[config.mk]
export PLATFORM = ihp-sg13g2
export DESIGN_NAME = arbiter_iwrr_burst_sched_flat
export DESIGN_NICKNAME = d
export VERILOG_FILES = /design/src/rtl/arbiter_iwrr_burst_sched_if.sv /design/src/rtl/arbiter_iwrr_burst_sched.sv /design/src/flat_wrapper.sv
export SDC_FILE = /design/constraint.sdc
export NUM_CORES = 1
export LEC_CHECK = 0
export BUFFER_PORTS_ARGS = -buffer_cell sg13g2_buf_4
export CORE_MARGIN = 30
export CORE_UTILIZATION = 54
export DETAILED_ROUTE_END_ITERATION = 10
export HOLD_SLACK_MARGIN = 0.15
export PLACE_DENSITY = 0.82
export SLEW_MARGIN = 20
export SYNTH_ARGS = -nofsm -noshare
export SYNTH_HDL_FRONTEND = slang
export SYNTH_SLANG_ARGS = --single-unit
[constraint.sdc]
create_clock -name clk -period 2.5 [get_ports clk]
set_input_delay 0.25 -clock clk [delete_from_list [all_inputs] [get_ports clk]]
set_output_delay 0.25 -clock clk [all_outputs]
set_load 0.01 [all_outputs]
[src/rtl/arbiter_iwrr_burst_sched_if.sv]
// Stream/arbitration bundle between the requester side and the burst scheduler.
// The scheduler connects through the slave modport; the requester/downstream
// environment drives the bundle through the master modport.
interface arbiter_iwrr_burst_sched_if #(
   parameter int P_REQUESTER_NUM = 4,
   parameter int P_WEIGHT_W      = 4,
   parameter int P_LEN_W         = 8
);
   localparam int IDX_W = $clog2(P_REQUESTER_NUM);

   logic [P_REQUESTER_NUM-1:0]            req_i;
   logic [P_REQUESTER_NUM*P_LEN_W-1:0]    req_len_i;
   logic [P_REQUESTER_NUM*P_WEIGHT_W-1:0] req_weight_i;
   logic [P_REQUESTER_NUM-1:0]            s_valid_i;
   logic [P_REQUESTER_NUM-1:0]            s_ready_o;
   logic                                  m_valid_o;
   logic                                  m_ready_i;
   logic                                  m_last_o;
   logic [P_REQUESTER_NUM-1:0]            grant_valid_o;
   logic [IDX_W-1:0]                      grant_idx_o;
   logic                                  busy_o;

   modport slave (
      input  req_i, req_len_i, req_weight_i, s_valid_i, m_ready_i,
      output s_ready_o, m_valid_o, m_last_o, grant_valid_o, grant_idx_o, busy_o
   );

   modport master (
      output req_i, req_len_i, req_weight_i, s_valid_i, m_ready_i,
      input  s_ready_o, m_valid_o, m_last_o, grant_valid_o, grant_idx_o, busy_o
   );
endinterface

[src/rtl/arbiter_iwrr_burst_sched.sv]
// Burst-level interleaved weighted round-robin scheduler.
// One credit is spent per burst; the grant is locked until the last beat fires,
// and valid/ready are steered between the granted requester and the shared port.
// An idle cycle always separates consecutive bursts, which keeps the grant path
// purely registered (no combinational path from req_i to any output).
module arbiter_iwrr_burst_sched #(
   parameter int P_REQUESTER_NUM = 4,
   parameter int P_WEIGHT_W      = 4,
   parameter int P_LEN_W         = 8
) (
   input logic                       clk,
   input logic                       rst_n,
   arbiter_iwrr_burst_sched_if.slave bus
);
   localparam int N     = P_REQUESTER_NUM;
   localparam int IDX_W = $clog2(N);

   localparam logic [0:0] S_IDLE  = 1'b0;
   localparam logic [0:0] S_BURST = 1'b1;

   // Registered state
   logic [0:0]            state_r;
   logic [IDX_W-1:0]      ptr_r;
   logic [P_WEIGHT_W-1:0] credit_r [N];
   logic [P_LEN_W-1:0]    cnt_r;
   logic [N-1:0]          grant_valid_r;
   logic [IDX_W-1:0]      grant_idx_r;

   // Combinational helpers
   logic [N-1:0]          eligible_s;
   logic                  any_eligible_s;
   logic                  any_req_s;
   logic [IDX_W-1:0]      pick_idx_s;
   logic [N-1:0]          pick_onehot_s;
   logic [P_LEN_W-1:0]    pick_len_s;
   logic [IDX_W-1:0]      ptr_next_s;
   logic                  burst_s;
   logic                  m_valid_s;
   logic [N-1:0]          s_ready_s;
   logic                  m_last_s;
   logic                  fire_s;
   logic                  cnt_zero_s;

   assign any_req_s  = |bus.req_i;
   assign burst_s    = (state_r == S_BURST);
   assign cnt_zero_s = (cnt_r == {P_LEN_W{1'b0}});

   // A requester may compete only while it requests and still holds credit.
   always_comb begin
      eligible_s = {N{1'b0}};
      for (int i = 0; i < N; i++) begin
         eligible_s[i] = bus.req_i[i] & (credit_r[i] != {P_WEIGHT_W{1'b0}});
      end
   end

   // Cyclic search: first eligible index at/after ptr, otherwise lowest eligible.
   always_comb begin
      pick_idx_s     = {IDX_W{1'b0}};
      any_eligible_s = 1'b0;
      for (int i = 0; i < N; i++) begin
         if (!any_eligible_s && eligible_s[i] && (i >= int'(ptr_r))) begin
            any_eligible_s = 1'b1;
            pick_idx_s     = IDX_W'(i);
         end else begin
            pick_idx_s     = pick_idx_s;
         end
      end
      for (int i = 0; i < N; i++) begin
         if (!any_eligible_s && eligible_s[i]) begin
            any_eligible_s = 1'b1;
            pick_idx_s     = IDX_W'(i);
         end else begin
            pick_idx_s     = pick_idx_s;
         end
      end
   end

   // Decode the winner into a one-hot grant and select its burst length.
   always_comb begin
      pick_onehot_s = {N{1'b0}};
      pick_len_s    = {P_LEN_W{1'b0}};
      for (int i = 0; i < N; i++) begin
         if (any_eligible_s && (pick_idx_s == IDX_W'(i))) begin
            pick_onehot_s[i] = 1'b1;
            pick_len_s       = bus.req_len_i[i*P_LEN_W +: P_LEN_W];
         end else begin
            pick_onehot_s[i] = 1'b0;
         end
      end
   end

   // Pointer moves just past the winner, wrapping explicitly for any N.
   always_comb begin
      if (pick_idx_s == IDX_W'(N - 1)) begin
         ptr_next_s = {IDX_W{1'b0}};
      end else begin
         ptr_next_s = pick_idx_s + IDX_W'(1);
      end
   end

   // Steer valid/ready between the granted requester and the shared port.
   always_comb begin
      if (burst_s) begin
         m_valid_s = |(bus.s_valid_i & grant_valid_r);
         s_ready_s = grant_valid_r & {N{bus.m_ready_i}};
         m_last_s  = cnt_zero_s;
      end else begin
         m_valid_s = 1'b0;
         s_ready_s = {N{1'b0}};
         m_last_s  = 1'b0;
      end
   end

   assign fire_s = m_valid_s & bus.m_ready_i;

   // Burst FSM: latch grant and length in IDLE, count beats down in BURST.
   always_ff @(posedge clk or negedge rst_n) begin
      if (!rst_n) begin
         state_r       <= S_IDLE;
         ptr_r         <= {IDX_W{1'b0}};
         cnt_r         <= {P_LEN_W{1'b0}};
         grant_valid_r <= {N{1'b0}};
         grant_idx_r   <= {IDX_W{1'b0}};
      end else begin
         case (state_r)
            S_IDLE: begin
               if (any_eligible_s) begin
                  state_r       <= S_BURST;
                  grant_valid_r <= pick_onehot_s;
                  grant_idx_r   <= pick_idx_s;
                  cnt_r         <= pick_len_s;
                  ptr_r         <= ptr_next_s;
               end else begin
                  state_r       <= S_IDLE;
               end
            end
            S_BURST: begin
               if (fire_s && cnt_zero_s) begin
                  state_r       <= S_IDLE;
                  grant_valid_r <= {N{1'b0}};
               end else if (fire_s) begin
                  cnt_r         <= cnt_r - P_LEN_W'(1);
               end else begin
                  cnt_r         <= cnt_r;
               end
            end
            default: begin
               state_r       <= S_IDLE;
               grant_valid_r <= {N{1'b0}};
               cnt_r         <= {P_LEN_W{1'b0}};
            end
         endcase
      end
   end

   // Credits: spend one on each grant, refill everyone when requesters are out of credit.
   always_ff @(posedge clk or negedge rst_n) begin
      if (!rst_n) begin
         for (int i = 0; i < N; i++) begin
            credit_r[i] <= {P_WEIGHT_W{1'b0}};
         end
      end else if ((state_r == S_IDLE) && any_eligible_s) begin
         for (int i = 0; i < N; i++) begin
            if (pick_onehot_s[i] && (credit_r[i] != {P_WEIGHT_W{1'b0}})) begin
               credit_r[i] <= credit_r[i] - P_WEIGHT_W'(1);
            end else begin
               credit_r[i] <= credit_r[i];
            end
         end
      end else if ((state_r == S_IDLE) && any_req_s) begin
         for (int i = 0; i < N; i++) begin
            credit_r[i] <= bus.req_weight_i[i*P_WEIGHT_W +: P_WEIGHT_W];
         end
      end else begin
         for (int i = 0; i < N; i++) begin
            credit_r[i] <= credit_r[i];
         end
      end
   end

   assign bus.m_valid_o     = m_valid_s;
   assign bus.s_ready_o     = s_ready_s;
   assign bus.m_last_o      = m_last_s;
   assign bus.grant_valid_o = grant_valid_r;
   assign bus.grant_idx_o   = grant_idx_r;
   assign bus.busy_o        = burst_s;

endmodule

[src/flat_wrapper.sv]
// flat-port wrapper written by rule: the top's interface ports become plain ports
module arbiter_iwrr_burst_sched_flat 
#(
   parameter int P_REQUESTER_NUM = 4,
   parameter int P_WEIGHT_W      = 4,
   parameter int P_LEN_W         = 8
)
  (clk, rst_n, bus_req_i, bus_req_len_i, bus_req_weight_i, bus_s_valid_i, bus_m_ready_i, bus_s_ready_o, bus_m_valid_o, bus_m_last_o, bus_grant_valid_o, bus_grant_idx_o, bus_busy_o);
  arbiter_iwrr_burst_sched_if #(.P_REQUESTER_NUM(P_REQUESTER_NUM), .P_WEIGHT_W(P_WEIGHT_W), .P_LEN_W(P_LEN_W)) bus_i ();
  input logic clk;
  input logic rst_n;
  input wire logic [$bits(bus_i.req_i)-1:0] bus_req_i;
  input wire logic [$bits(bus_i.req_len_i)-1:0] bus_req_len_i;
  input wire logic [$bits(bus_i.req_weight_i)-1:0] bus_req_weight_i;
  input wire logic [$bits(bus_i.s_valid_i)-1:0] bus_s_valid_i;
  input wire logic [$bits(bus_i.m_ready_i)-1:0] bus_m_ready_i;
  output wire logic [$bits(bus_i.s_ready_o)-1:0] bus_s_ready_o;
  output wire logic [$bits(bus_i.m_valid_o)-1:0] bus_m_valid_o;
  output wire logic [$bits(bus_i.m_last_o)-1:0] bus_m_last_o;
  output wire logic [$bits(bus_i.grant_valid_o)-1:0] bus_grant_valid_o;
  output wire logic [$bits(bus_i.grant_idx_o)-1:0] bus_grant_idx_o;
  output wire logic [$bits(bus_i.busy_o)-1:0] bus_busy_o;
  assign bus_i.req_i = bus_req_i;
  assign bus_i.req_len_i = bus_req_len_i;
  assign bus_i.req_weight_i = bus_req_weight_i;
  assign bus_i.s_valid_i = bus_s_valid_i;
  assign bus_i.m_ready_i = bus_m_ready_i;
  assign bus_s_ready_o = bus_i.s_ready_o;
  assign bus_m_valid_o = bus_i.m_valid_o;
  assign bus_m_last_o = bus_i.m_last_o;
  assign bus_grant_valid_o = bus_i.grant_valid_o;
  assign bus_grant_idx_o = bus_i.grant_idx_o;
  assign bus_busy_o = bus_i.busy_o;
  arbiter_iwrr_burst_sched #(.P_REQUESTER_NUM(P_REQUESTER_NUM), .P_WEIGHT_W(P_WEIGHT_W), .P_LEN_W(P_LEN_W)) u_core (.clk(clk), .rst_n(rst_n), .bus(bus_i));
endmodule
==> out/metrics.yaml, run 1 <==
htree_levels: 3
synth_seq_cells: 33
status: "finished clean"
crit_chain: "or4_1 > buf_1 > a22oi_1 > a21o_1 > buf_1 > buf_1 > o21ai_1 > nand2b_1 > a22oi_1"
synth_cells: 304
crit_buf_inv: 3
worstReg2RegStart: "u_core.credit_r[12]$_DFFE_PN0P_"
cp_top_family: "compound AO/OA/AOI/OAI gates"
taps: 0
ctsHoldBuffers: 0
worst_pin_slew_ns: 0.4279
layout-drive-gt1-share_pct: 21.41
wl_metal2_um: 5535
top_layer_used: "Metal4"
wl_um: 10930
crit_path_start_kind: "flop"
startpoint: "u_core.credit_r[12]$_DFFE_PN0P_"
grt_use_total_pct: 6.627
slowest_delay_ns: 0.23
numCtsBuffers: 9
cpMaxStageDelayCell: "or4_1"
final.period_utilization_pct: 70.12
drv_fanout: 0
rsz0062_at_grt: "no"
syn-num-nets: 363
tns_ns: 0
cts_setup_buffers: 0
instances_no_fill: 397
drc_errors: 0
min-delay-path-class: "in2async"
power.density_nw_per_um2: 300.2
place_hpwl_um: 9086
crit_fanout: 8
setup_viol: 0
antenna_found_initial: 0
placed_cells: 381
endpoint_kind: "flop"
drv_slew: 0
irDropWorstVdd_mv: 2.070
maxCapViolCount: 0
layout_min_cycle_time_ns: 1.753
area_growth_pct: 26.53
synth-main-ff-cell: "dfrbpq_1"
cellLeakagePower_nw: 176.5
ctsResizeCount: 0
cpMostUsedCell: "buf_1"
max-clock-path-buffers: 2
r2r_slack_ns: 0.75
grt_pass1_wl_um: 16460
wl_metal3_um: 5117
hold_viol: 0
clockRootBuffer: "buf_4"
cts_tree: "built"
num_rows: 23
yosys_warnings: 1
synth.avg_cell_area_um2: 14.24
cp.depth: 9
final_common_cell: "buf_4"
worstSetupPathType: "reg2reg"
synth.yosys.seq_area_share_pct: 37.35
io_buffers: 71
die_y_um: 149.5
grt_max_degree: 9
n_antenna_cell: 0
nNetsFinal: 451
synth_cell_types: 33
grt_pass1_vias: 2462
globalplace.congestion: 0.5753
clock_sinks: 33
clk_pin_slew_ns: 0.04
drtAntennaViolNets: 0
pin_count: 72
fmax_mhz: 570.5
cp-endpoint: "u_core.credit_r[7]$_DFFE_PN0P_"
start_util_pct: 55.77
clk_latency_ns: 0.23
dr_wl_metal4_um: 281
drtIter0Drc: 188
dr.pass1.iters: 4
slew_headroom_pct: 82.94
routedWlPerCell_um: 27.54
required_ns: 2.60
gr-total-overflow: 0
num_vias: 2587
r2r_cells: 9
finalClockSkew_ns: 0.003918
die_w_um: 149.5
synth_area_um2: 4329
avgViaCountPerCell: 6.516
layout_common_cells: "buf_4 (80), o21ai_1 (37), dfrbpq_1 (33), a21oi_1 (25), inv_1 (24)"
critical_path_arrival_ns: 1.86
core-area_um2: 7762
die_area_um2: 22360
timing.rr.end: "u_core.credit_r[7]$_DFFE_PN0P_"
-- through the flow --
step	hold WS [ns]	instance area (um2)	utilization, %	setup slack (ns)	total power, W
finish	0.2254	5478	70.57	0.7471	0.001644
global route	0.2084	5478	70.57	0.6221	0.001718
CTS	0.2174	5478	70.57	0.7595	0.001645
detailed placement	0.2991	5309	68.40	0.7828	0.001365
global placement	0.2959	5309	68.40	0.8189	0.001352
floorplan	0.2759	4329	-	1.159	0.001180
-- worst register-to-register path: stages, from the launching register on --
cell      delay, ns
dfrbpq_1       0.21
or4_1          0.23
buf_1          0.15
a22oi_1        0.24
a21o_1         0.17
buf_1          0.16
buf_1          0.21
o21ai_1        0.09
nand2b_1       0.09
a22oi_1        0.08
-- worst min-delay path by stage --
| stage | endpoint | slack (ns) | depth (start not counted) |
|---|---|---|---|
| 2_1_floorplan | u_core.credit_r[10]$_DFFE_PN0P_ | 0.28 | 2 |
| 3_3_place_gp | u_core.cnt_r[5]$_DFFE_PN0P_ | 0.30 | 2 |
| 3_5_place_dp | u_core.credit_r[11]$_DFFE_PN0P_ | 0.30 | 2 |
| 4_1_cts | u_core.credit_r[11]$_DFFE_PN0P_ | 0.22 | 1 |
| 5_1_grt | u_core.credit_r[10]$_DFFE_PN0P_ | 0.21 | 1 |
| 6_report | u_core.credit_r[12]$_DFFE_PN0P_ | 0.23 | 1 |
-- synthesized netlist by cell type (4+ instances only) --
master	number	share of area, %
nor2_1	10	1.7
nor3_1	8	1.7
or4_1	4	1.3
inv_1	17	2.1
dfrbpq_1	33	37
nand3_1	19	4.0
and3_1	5	1.5
nor2b_1	8	1.7
buf_2	5	1.0
a221oi_1	15	5.0
a21o_1	19	5.6
buf_4	5	1.7
o21ai_1	37	7.8
nand2b_1	8	1.7
nand2_1	23	3.9
and2_1	18	3.8
a21oi_1	25	5.2
a22oi_1	16	4.0
-- layer usage --
| metal | global-route usage [%] | up-vias |
|---|---|---|
| Metal3 | 10.46 | 67 |
| Metal2 | 16.74 | 1195 |
| Metal1 | - | 1325 |
| Metal5 | 0 | - |
| Metal4 | 0 | 0 |
-- sequential cells by signal (all words and copies together) (netlist names) --
name,flops
u_core.bus.busy_o,1
u_core.bus.grant_idx_o,2
u_core.bus.grant_valid_o,4
u_core.cnt_r,8
u_core.credit_r,16
u_core.ptr_r,2
-- report_power, final --
group	total (W)	internal (W)	switching (W)
combinational	0.000430	0.000216	0.000215
clock	0.000281	0.000140	0.000140
sequential	0.000933	0.000856	0.0000776
-- cell families (layout without fill, tap and decap cells) --
family                    Yosys count  in the layout  synth area share (%)
xor gates and xnor gates            4              4                 1.341
and+or+nand+nor                   120            120                 25.70
DFF                                33             33                 37.35
AOI/OAI and AO/OA                 113            113                 27.94
muxes                               2              2                0.8383
buffers and inverters              32            125                 6.832
-- layout make-up --
class / count / area (um2)
Clock buffer: 9 / 130.6
Inverter: 17 / 92.53
Clock inverter: 7 / 38.10
Multi-Input combinational cell: 239 / 2417
Timing Repair Buffer: 92 / 1183
Sequential cell: 33 / 1617
Fill cell: 401 / 2284
(Power assumes the default switching activity.)
==> inputs of run 2 (changes only) <==
ABC_AREA = 1   (was unset)
clock period = 1.7 ns   (was 2.5 ns; I/O delays follow)
==> out/metrics.yaml, run 2 <==
status: "finished clean"
synth-simple-area-share_pct: 36.50  # +11 points
wl_um: 10470  # -4.2%
synth.yosys.seq_area_share_pct: 38.31  # +0.96 points
layout-drive-gt1-share_pct: 28.32  # +6.9 points
nNetsFinal: 513  # +14%
crit_path_start_kind: "flop"
clk_latency_ns: 0.22  # about the same
irDropWorstVdd_mv: 6.832  # +230%
endpoint_kind: "flop"
max-clock-path-buffers: 2  # unchanged
cpMaxStageDelayCell: "dfrbpq_2"
clockRootBuffer: "buf_4"
grt_use_total_pct: 6.232  # -0.39 points
die_w_um: 148.4  # -0.76%
avgViaCountPerCell: 5.464  # -16%
clock_sinks: 33  # unchanged
synthMuxAreaShare_pct: 0  # -0.84 points
synth_top_area_share_pct: 38.31  # +0.96 points
worst_pin_slew_ns: 0.4233  # -0.004577 ns
crit_chain: "nand2b_2 > nor2_2 > nand2_1 > nand2_1 > nand2_1 > inv_1 > nand3_1 > nor2b_1 > nand2_2 > nor2_2 > inv_4 > buf_1 > nand2_2 > nand2_2 > nand2_1 > nand2_1"
hold_viol: 0  # unchanged
gr-total-overflow: 0  # unchanged
largest_register_ffs: 16  # unchanged
n_antenna_cell: 0  # unchanged
syn-num-nets: 396  # +9.1%
cp_top_family: "simple AND/OR/NAND/NOR gates"
start_util_pct: 55.26  # -0.51 points
final_core_util_pct: 75.10  # +4.5 points
routedWlPerCell_um: 22.81  # -17%
grt_pass1_wl_um: 15260  # -7.3%
dr.pass1.iters: 4  # unchanged
io_buffers: 71  # unchanged
final_common_cell: "buf_4"
synth_common_cells: "nand2_1 (73), a21oi_1 (39), inv_1 (36)"
num_rows: 23  # unchanged
cellLeakagePower_nw: 161.1  # -8.7%
num_vias: 2508  # -3.1%
cpMostUsedCell: "nand2_1"
final.period_utilization_pct: 95.43  # +25 points
cts_tree: "built"
place_hpwl_um: 8466  # -6.8%
regArea_um2: 1626  # +0.56%
slew_headroom_pct: 83.12  # +0.18 points
slowest_delay_ns: 0.20  # -0.03 ns
die_area_um2: 22020  # -1.5%
crit_fanout: 5  # -3
drc_errors: 0  # unchanged
synth_area_leader_cell: "dfrbpq_1"
layout_min_cycle_time_ns: 1.622  # -0.1306 ns
synth_area_um2: 4220  # -2.5%
numCtsBuffers: 9  # unchanged
worstSetupPathType: "reg2reg"
maxCapViolCount: 0  # unchanged
taps: 0  # unchanged
synth-main-ff-cell: "dfrbpq_1"
drtAntennaViolNets: 0  # unchanged
drv_fanout: 0  # unchanged
regMostFlops: "u_core.credit_r"
min-delay-path-class: "in2reg"
critical_path_arrival_ns: 1.72  # -0.14 ns
htree_levels: 3  # unchanged
antenna_found_initial: 0  # unchanged
synthXorXnorAreaFrac_pct: 1.376  # +0.034 points
clk_pin_slew_ns: 0.04  # about the same
core-area_um2: 7637  # -1.6%
crit_buf_inv: 3  # unchanged
globalplace.congestion: 0.5576  # -3.1%
synth_compound_area_share_pct: 15.26  # -13 points
required_ns: 1.80  # -0.80 ns
finalClockSkew_ns: 0.007843  # +0.003925 ns
yosysMostFrequentCell: "nand2_1"
fillCellCount: 368  # -8.2%
multiInputGateArea_um2: 2266  # -6.2%
grt_pass1_vias: 2358  # -4.2%
fmax_mhz: 616.4  # +8.0%
synth_seq_cells: 33  # unchanged
synth_comb_area_leader: "simple AND/OR/NAND/NOR gates"
fin_hold_ws_ns: 0.1614  # -0.06393 ns
synth_cells: 337  # +11%
power.density_nw_per_um2: 593.3  # +98%
area_growth_pct: 35.90
grt_max_degree: 9  # unchanged
synth_cell_types: 27  # -18%
pin_count: 72  # unchanged
drtIter0Drc: 158  # -16%
die_y_um: 148.4  # -0.76%
layout_common_cells: "buf_4 (81), nand2_1 (70), inv_1 (42), a21oi_1 (39)"
setup_viol: 0  # unchanged
yosys_warnings: 1  # unchanged
drv_slew: 0  # unchanged
synth_area_leaders: "dfrbpq_1 (38%), nand2_1 (13%), a21oi_1 (8.4%)"
synth.avg_cell_area_um2: 12.52  # -12%
run 2: power by group:
group / total [W] / internal [W] / switching (W)
combinational: 0.00130 / 0.000605 / 0.000691
sequential: 0.00170 / 0.00153 / 0.000178
clock: 0.000403 / 0.000206 / 0.000197
total: 0.00340 / 0.00234 / 0.00107
run 2: repair_timing:
action                     4_1_cts  5_1_grt
gates resized for setup          1       14
setup endpoints to repair        2       26
hold buffers                     4        2
pin swaps                        0       11
setup buffers                    0       18
hold endpoints to repair         4        2
run 2: cell families after synthesis:
family | after synthesis
AOI/OAI and AO/OA | 68
DFF | 33
xor gates and xnor gates | 4
and+or+nand+nor | 184
buffers and inverters | 48
run 2: layout make-up:
type | count | share of cell area [%]
repair buffers | 115 | 25.25
clock buffers | 9 | 2.278
multi-input cells | 256 | 39.51
clock inverters | 7 | 0.6643
flip-flops and latches | 33 | 28.35
inverters | 39 | 3.954
run 2: metrics by stage:
stage               total power, W  instances  cell area, um2  TNS [ns]  worst slack, ns
floorplan                 0.002462        337            4220         0           0.3116
global placement          0.002860        419            5280         0           0.1220
detailed placement        0.002909        419            5280         0          0.02292
CTS                       0.003329        439            5518         0          0.03466
global route              0.003610        459            5735   -0.2435         -0.05306
finish                    0.003403        459            5735         0          0.07764
run 2: routing by layer:
metal	GRT usage, %	vias up	wire length [um]
Metal1	-	1340	-
Metal2	16.40	1105	5822
Metal3	9.221	60	4275
Metal4	0.1446	3	349
Metal5	0	-	22
run 2: final timing paths:
kind	cells past startpoint	slack [ns]	startpoint	to
max	16	0.08	u_core.credit_r[0]$_DFFE_PN0P_	u_core.credit_r[13]$_DFFE_PN0P_
max reg2reg	16	0.08	u_core.credit_r[0]$_DFFE_PN0P_	u_core.credit_r[13]$_DFFE_PN0P_
max in group asynchronous	3	1.08	rst_n	u_core.credit_r[5]$_DFFE_PN0P_
min reg2reg	2	0.30	u_core.credit_r[15]$_DFFE_PN0P_	u_core.credit_r[15]$_DFFE_PN0P_
min in group asynchronous	1	0.17	rst_n	u_core.credit_r[12]$_DFFE_PN0P_
min	3	0.16	bus_req_weight_i[4]	u_core.credit_r[8]$_DFFE_PN0P_
run 2: worst register-to-register path: cells and delay by family, from the launching register on:
kind / cells / stage delay, ns
and+or+nand+nor: 13 / 1.13
DFF: 1 / 0.20
buffers and inverters: 3 / 0.19
==> inputs of run 3 (changes only) <==
ABC_AREA = unset   (was 1)
SLEW_MARGIN = unset   (was 20)
==> out/metrics.yaml, run 3 (synthesized netlist as in run 1, its figures left out) <==
nNetsFinal: 461  # -10%
finalPower_w: 0.002429  # -29%
numCtsBuffers: 9  # unchanged
num_rows: 23  # unchanged
layout_min_cycle_time_ns: 1.580  # -0.04193 ns
min_delay_path_depth: 3  # unchanged
netSwitchingFraction_pct: 26.28  # -5.0 points
layout-drive-gt1-share_pct: 22.11  # -6.2 points
power.switching_w: 0.0006383  # -40%
cts_tree: "built"
wl_metal2_um: 5415  # -7.0%
htree_levels: 3  # unchanged
fmax_mhz: 632.7  # +2.7%
dr.pass1.iters: 4  # unchanged
clockRootBuffer: "buf_4"
rsz0062_at_grt: "no"
wl_um: 11070  # +5.7%
core-area_um2: 7762  # +1.6%
n_antenna_cell: 0  # unchanged
regMostFlops: "u_core.credit_r"
slew_headroom_pct: 83.73  # +0.61 points
final.period_utilization_pct: 92.97  # -2.5 points
irDropWorstVdd_mv: 8.683  # +27%
gr-total-overflow: 0  # unchanged
multiInputGateArea_um2: 2417  # +6.6%
grt_use_total_pct: 6.835  # +0.60 points
drv_slew: 0  # unchanged
finalClockSkew_ns: 0.005647  # -0.002196 ns
pwr-share-comb_pct: 26.3  # -12 points
min-delay-path-class: "in2reg"
worst_pin_slew_ns: 0.4079  # -0.01536 ns
critical_path_arrival_ns: 1.69  # -0.03 ns
routedWlPerCell_um: 27.20  # +19%
start_util_pct: 55.77  # +0.51 points
die_y_um: 149.5  # +0.76%
clock_sinks: 33  # unchanged
worstSetupPathType: "reg2reg"
fillCellCount: 401  # +9.0%
power.density_nw_per_um2: 433.9  # -27%
r2r_cells: 7  # -9
crit_fanout: 8  # +3
hold_viol: 0  # unchanged
place_hpwl_um: 9186  # +8.5%
stdcell_area_um2: 5597  # -2.4%
grt_max_degree: 9  # unchanged
grt_pass1_wl_um: 16960  # +11%
layout_common_cells: "buf_4 (81), o21ai_1 (37), dfrbpq_1 (33), a21oi_1 (25)"
status: "finished clean"
num_vias: 2617  # +4.3%
io_buffers: 71  # unchanged
final_common_cell: "buf_4"
taps: 0  # unchanged
antenna_found_initial: 0  # unchanged
maxCapViolCount: 0  # unchanged
wl_metal3_um: 5161  # +21%
grt_pass1_vias: 2627  # +11%
cellLeakagePower_nw: 169.3  # +5.1%
max-clock-path-buffers: 2  # unchanged
avgViaCountPerCell: 6.430  # +18%
place_area_um2: 5385  # +2.0%
largest_register_ffs: 16  # unchanged
tns_ns: 0  # unchanged
clk_latency_ns: 0.23  # about the same
regArea_um2: 1617  # -0.56%
globalplace.congestion: 0.5659  # +1.5%
power_frac_clock_pct: 17.0  # +5.2 points
die_w_um: 149.5  # +0.76%
drtAntennaViolNets: 0  # unchanged
drc_errors: 0  # unchanged
required_ns: 1.81  # about the same
dr_wl_metal4_um: 494  # +42%
area_growth_pct: 29.30
p_int_w: 0.001790  # -23%
clk_pin_slew_ns: 0.04  # about the same
crit_path_start_kind: "flop"
die_area_um2: 22360  # +1.5%
power_frac_seq_pct: 56.7  # +6.7 points
setup_viol: 0  # unchanged
drv_fanout: 0  # unchanged
pin_count: 72  # unchanged
endpoint_kind: "flop"
drtIter0Drc: 274  # +73%
[run 3: area by class of cell]
class                      instances  share of cell area (%)
multi-input combinational        239                   43.18
sequential                        33                   28.88
timing repair buffer             102                   23.27
clock buffer                       9                   2.334
inverter                          17                   1.653
clock inverter                     7                  0.6807
[run 3: power groups by stage]
stage	Clock [W]	Sequential, W	Combinational (W)
global placement	0	0.00138	0.000613
detailed placement	0	0.00138	0.000630
floorplan	0	0.00137	0.000370
finish	0.000413	0.00138	0.000638
global route	0.000455	0.00139	0.000699
CTS	0.000423	0.00138	0.000634
[run 3: through the flow]
| step | instances | utilization (%) | setup slack, ns | hold slack (ns) |
|---|---|---|---|---|
| after floorplan | 304 | - | 0.3590 | 0.2670 |
| after global placement | 388 | 69.38 | 0.1477 | 0.2959 |
| after detailed placement | 388 | 69.38 | 0.07961 | 0.2979 |
| after CTS | 406 | 71.97 | 0.04652 | 0.1598 |
| after global routing | 407 | 72.11 | 0.02041 | 0.1678 |
| final | 407 | 72.11 | 0.1196 | 0.1695 |
[run 3: path summary, 6_finish.rpt]
path,slack (ns),end,start
min in group asynchronous,0.51,u_core.credit_r[3]$_DFFE_PN0P_,rst_n
hold reg to reg,0.31,u_core.credit_r[15]$_DFFE_PN0P_,u_core.credit_r[15]$_DFFE_PN0P_
hold / removal,0.17,u_core.cnt_r[6]$_DFFE_PN0P_,bus_req_len_i[6]
setup reg to reg,0.12,u_core.bus.grant_idx_o[0]$_DFFE_PN0P_,u_core.credit_r[8]$_DFFE_PN0P_
setup / recovery,0.12,u_core.bus.grant_idx_o[0]$_DFFE_PN0P_,u_core.credit_r[8]$_DFFE_PN0P_
max in group asynchronous,0.72,u_core.cnt_r[6]$_DFFE_PN0P_,rst_n
[run 3: repair_timing]
item	CTS	global route
hold endpoints to repair	5	0
gates resized for setup	0	1
hold buffers	2	0
setup endpoints to repair	0	4
setup buffers	0	1
[run 3: metal layers]
metal | vias up | track usage (%) | part of all wire [%]
Metal1 | 1341 | - | -
Metal2 | 1186 | 17.22 | 49
Metal3 | 90 | 10.83 | 47
Metal4 | 0 | 0 | 4.5
Metal5 | - | 0 | 0
[run 3: critical path, stage by stage (launching register included)]
cell,delay [ns]
dfrbpq_1,0.22
or4_2,0.30
a221oi_1,0.19
and4_1,0.21
buf_1,0.18
buf_1,0.15
a21o_1,0.14
a21o_1,0.07
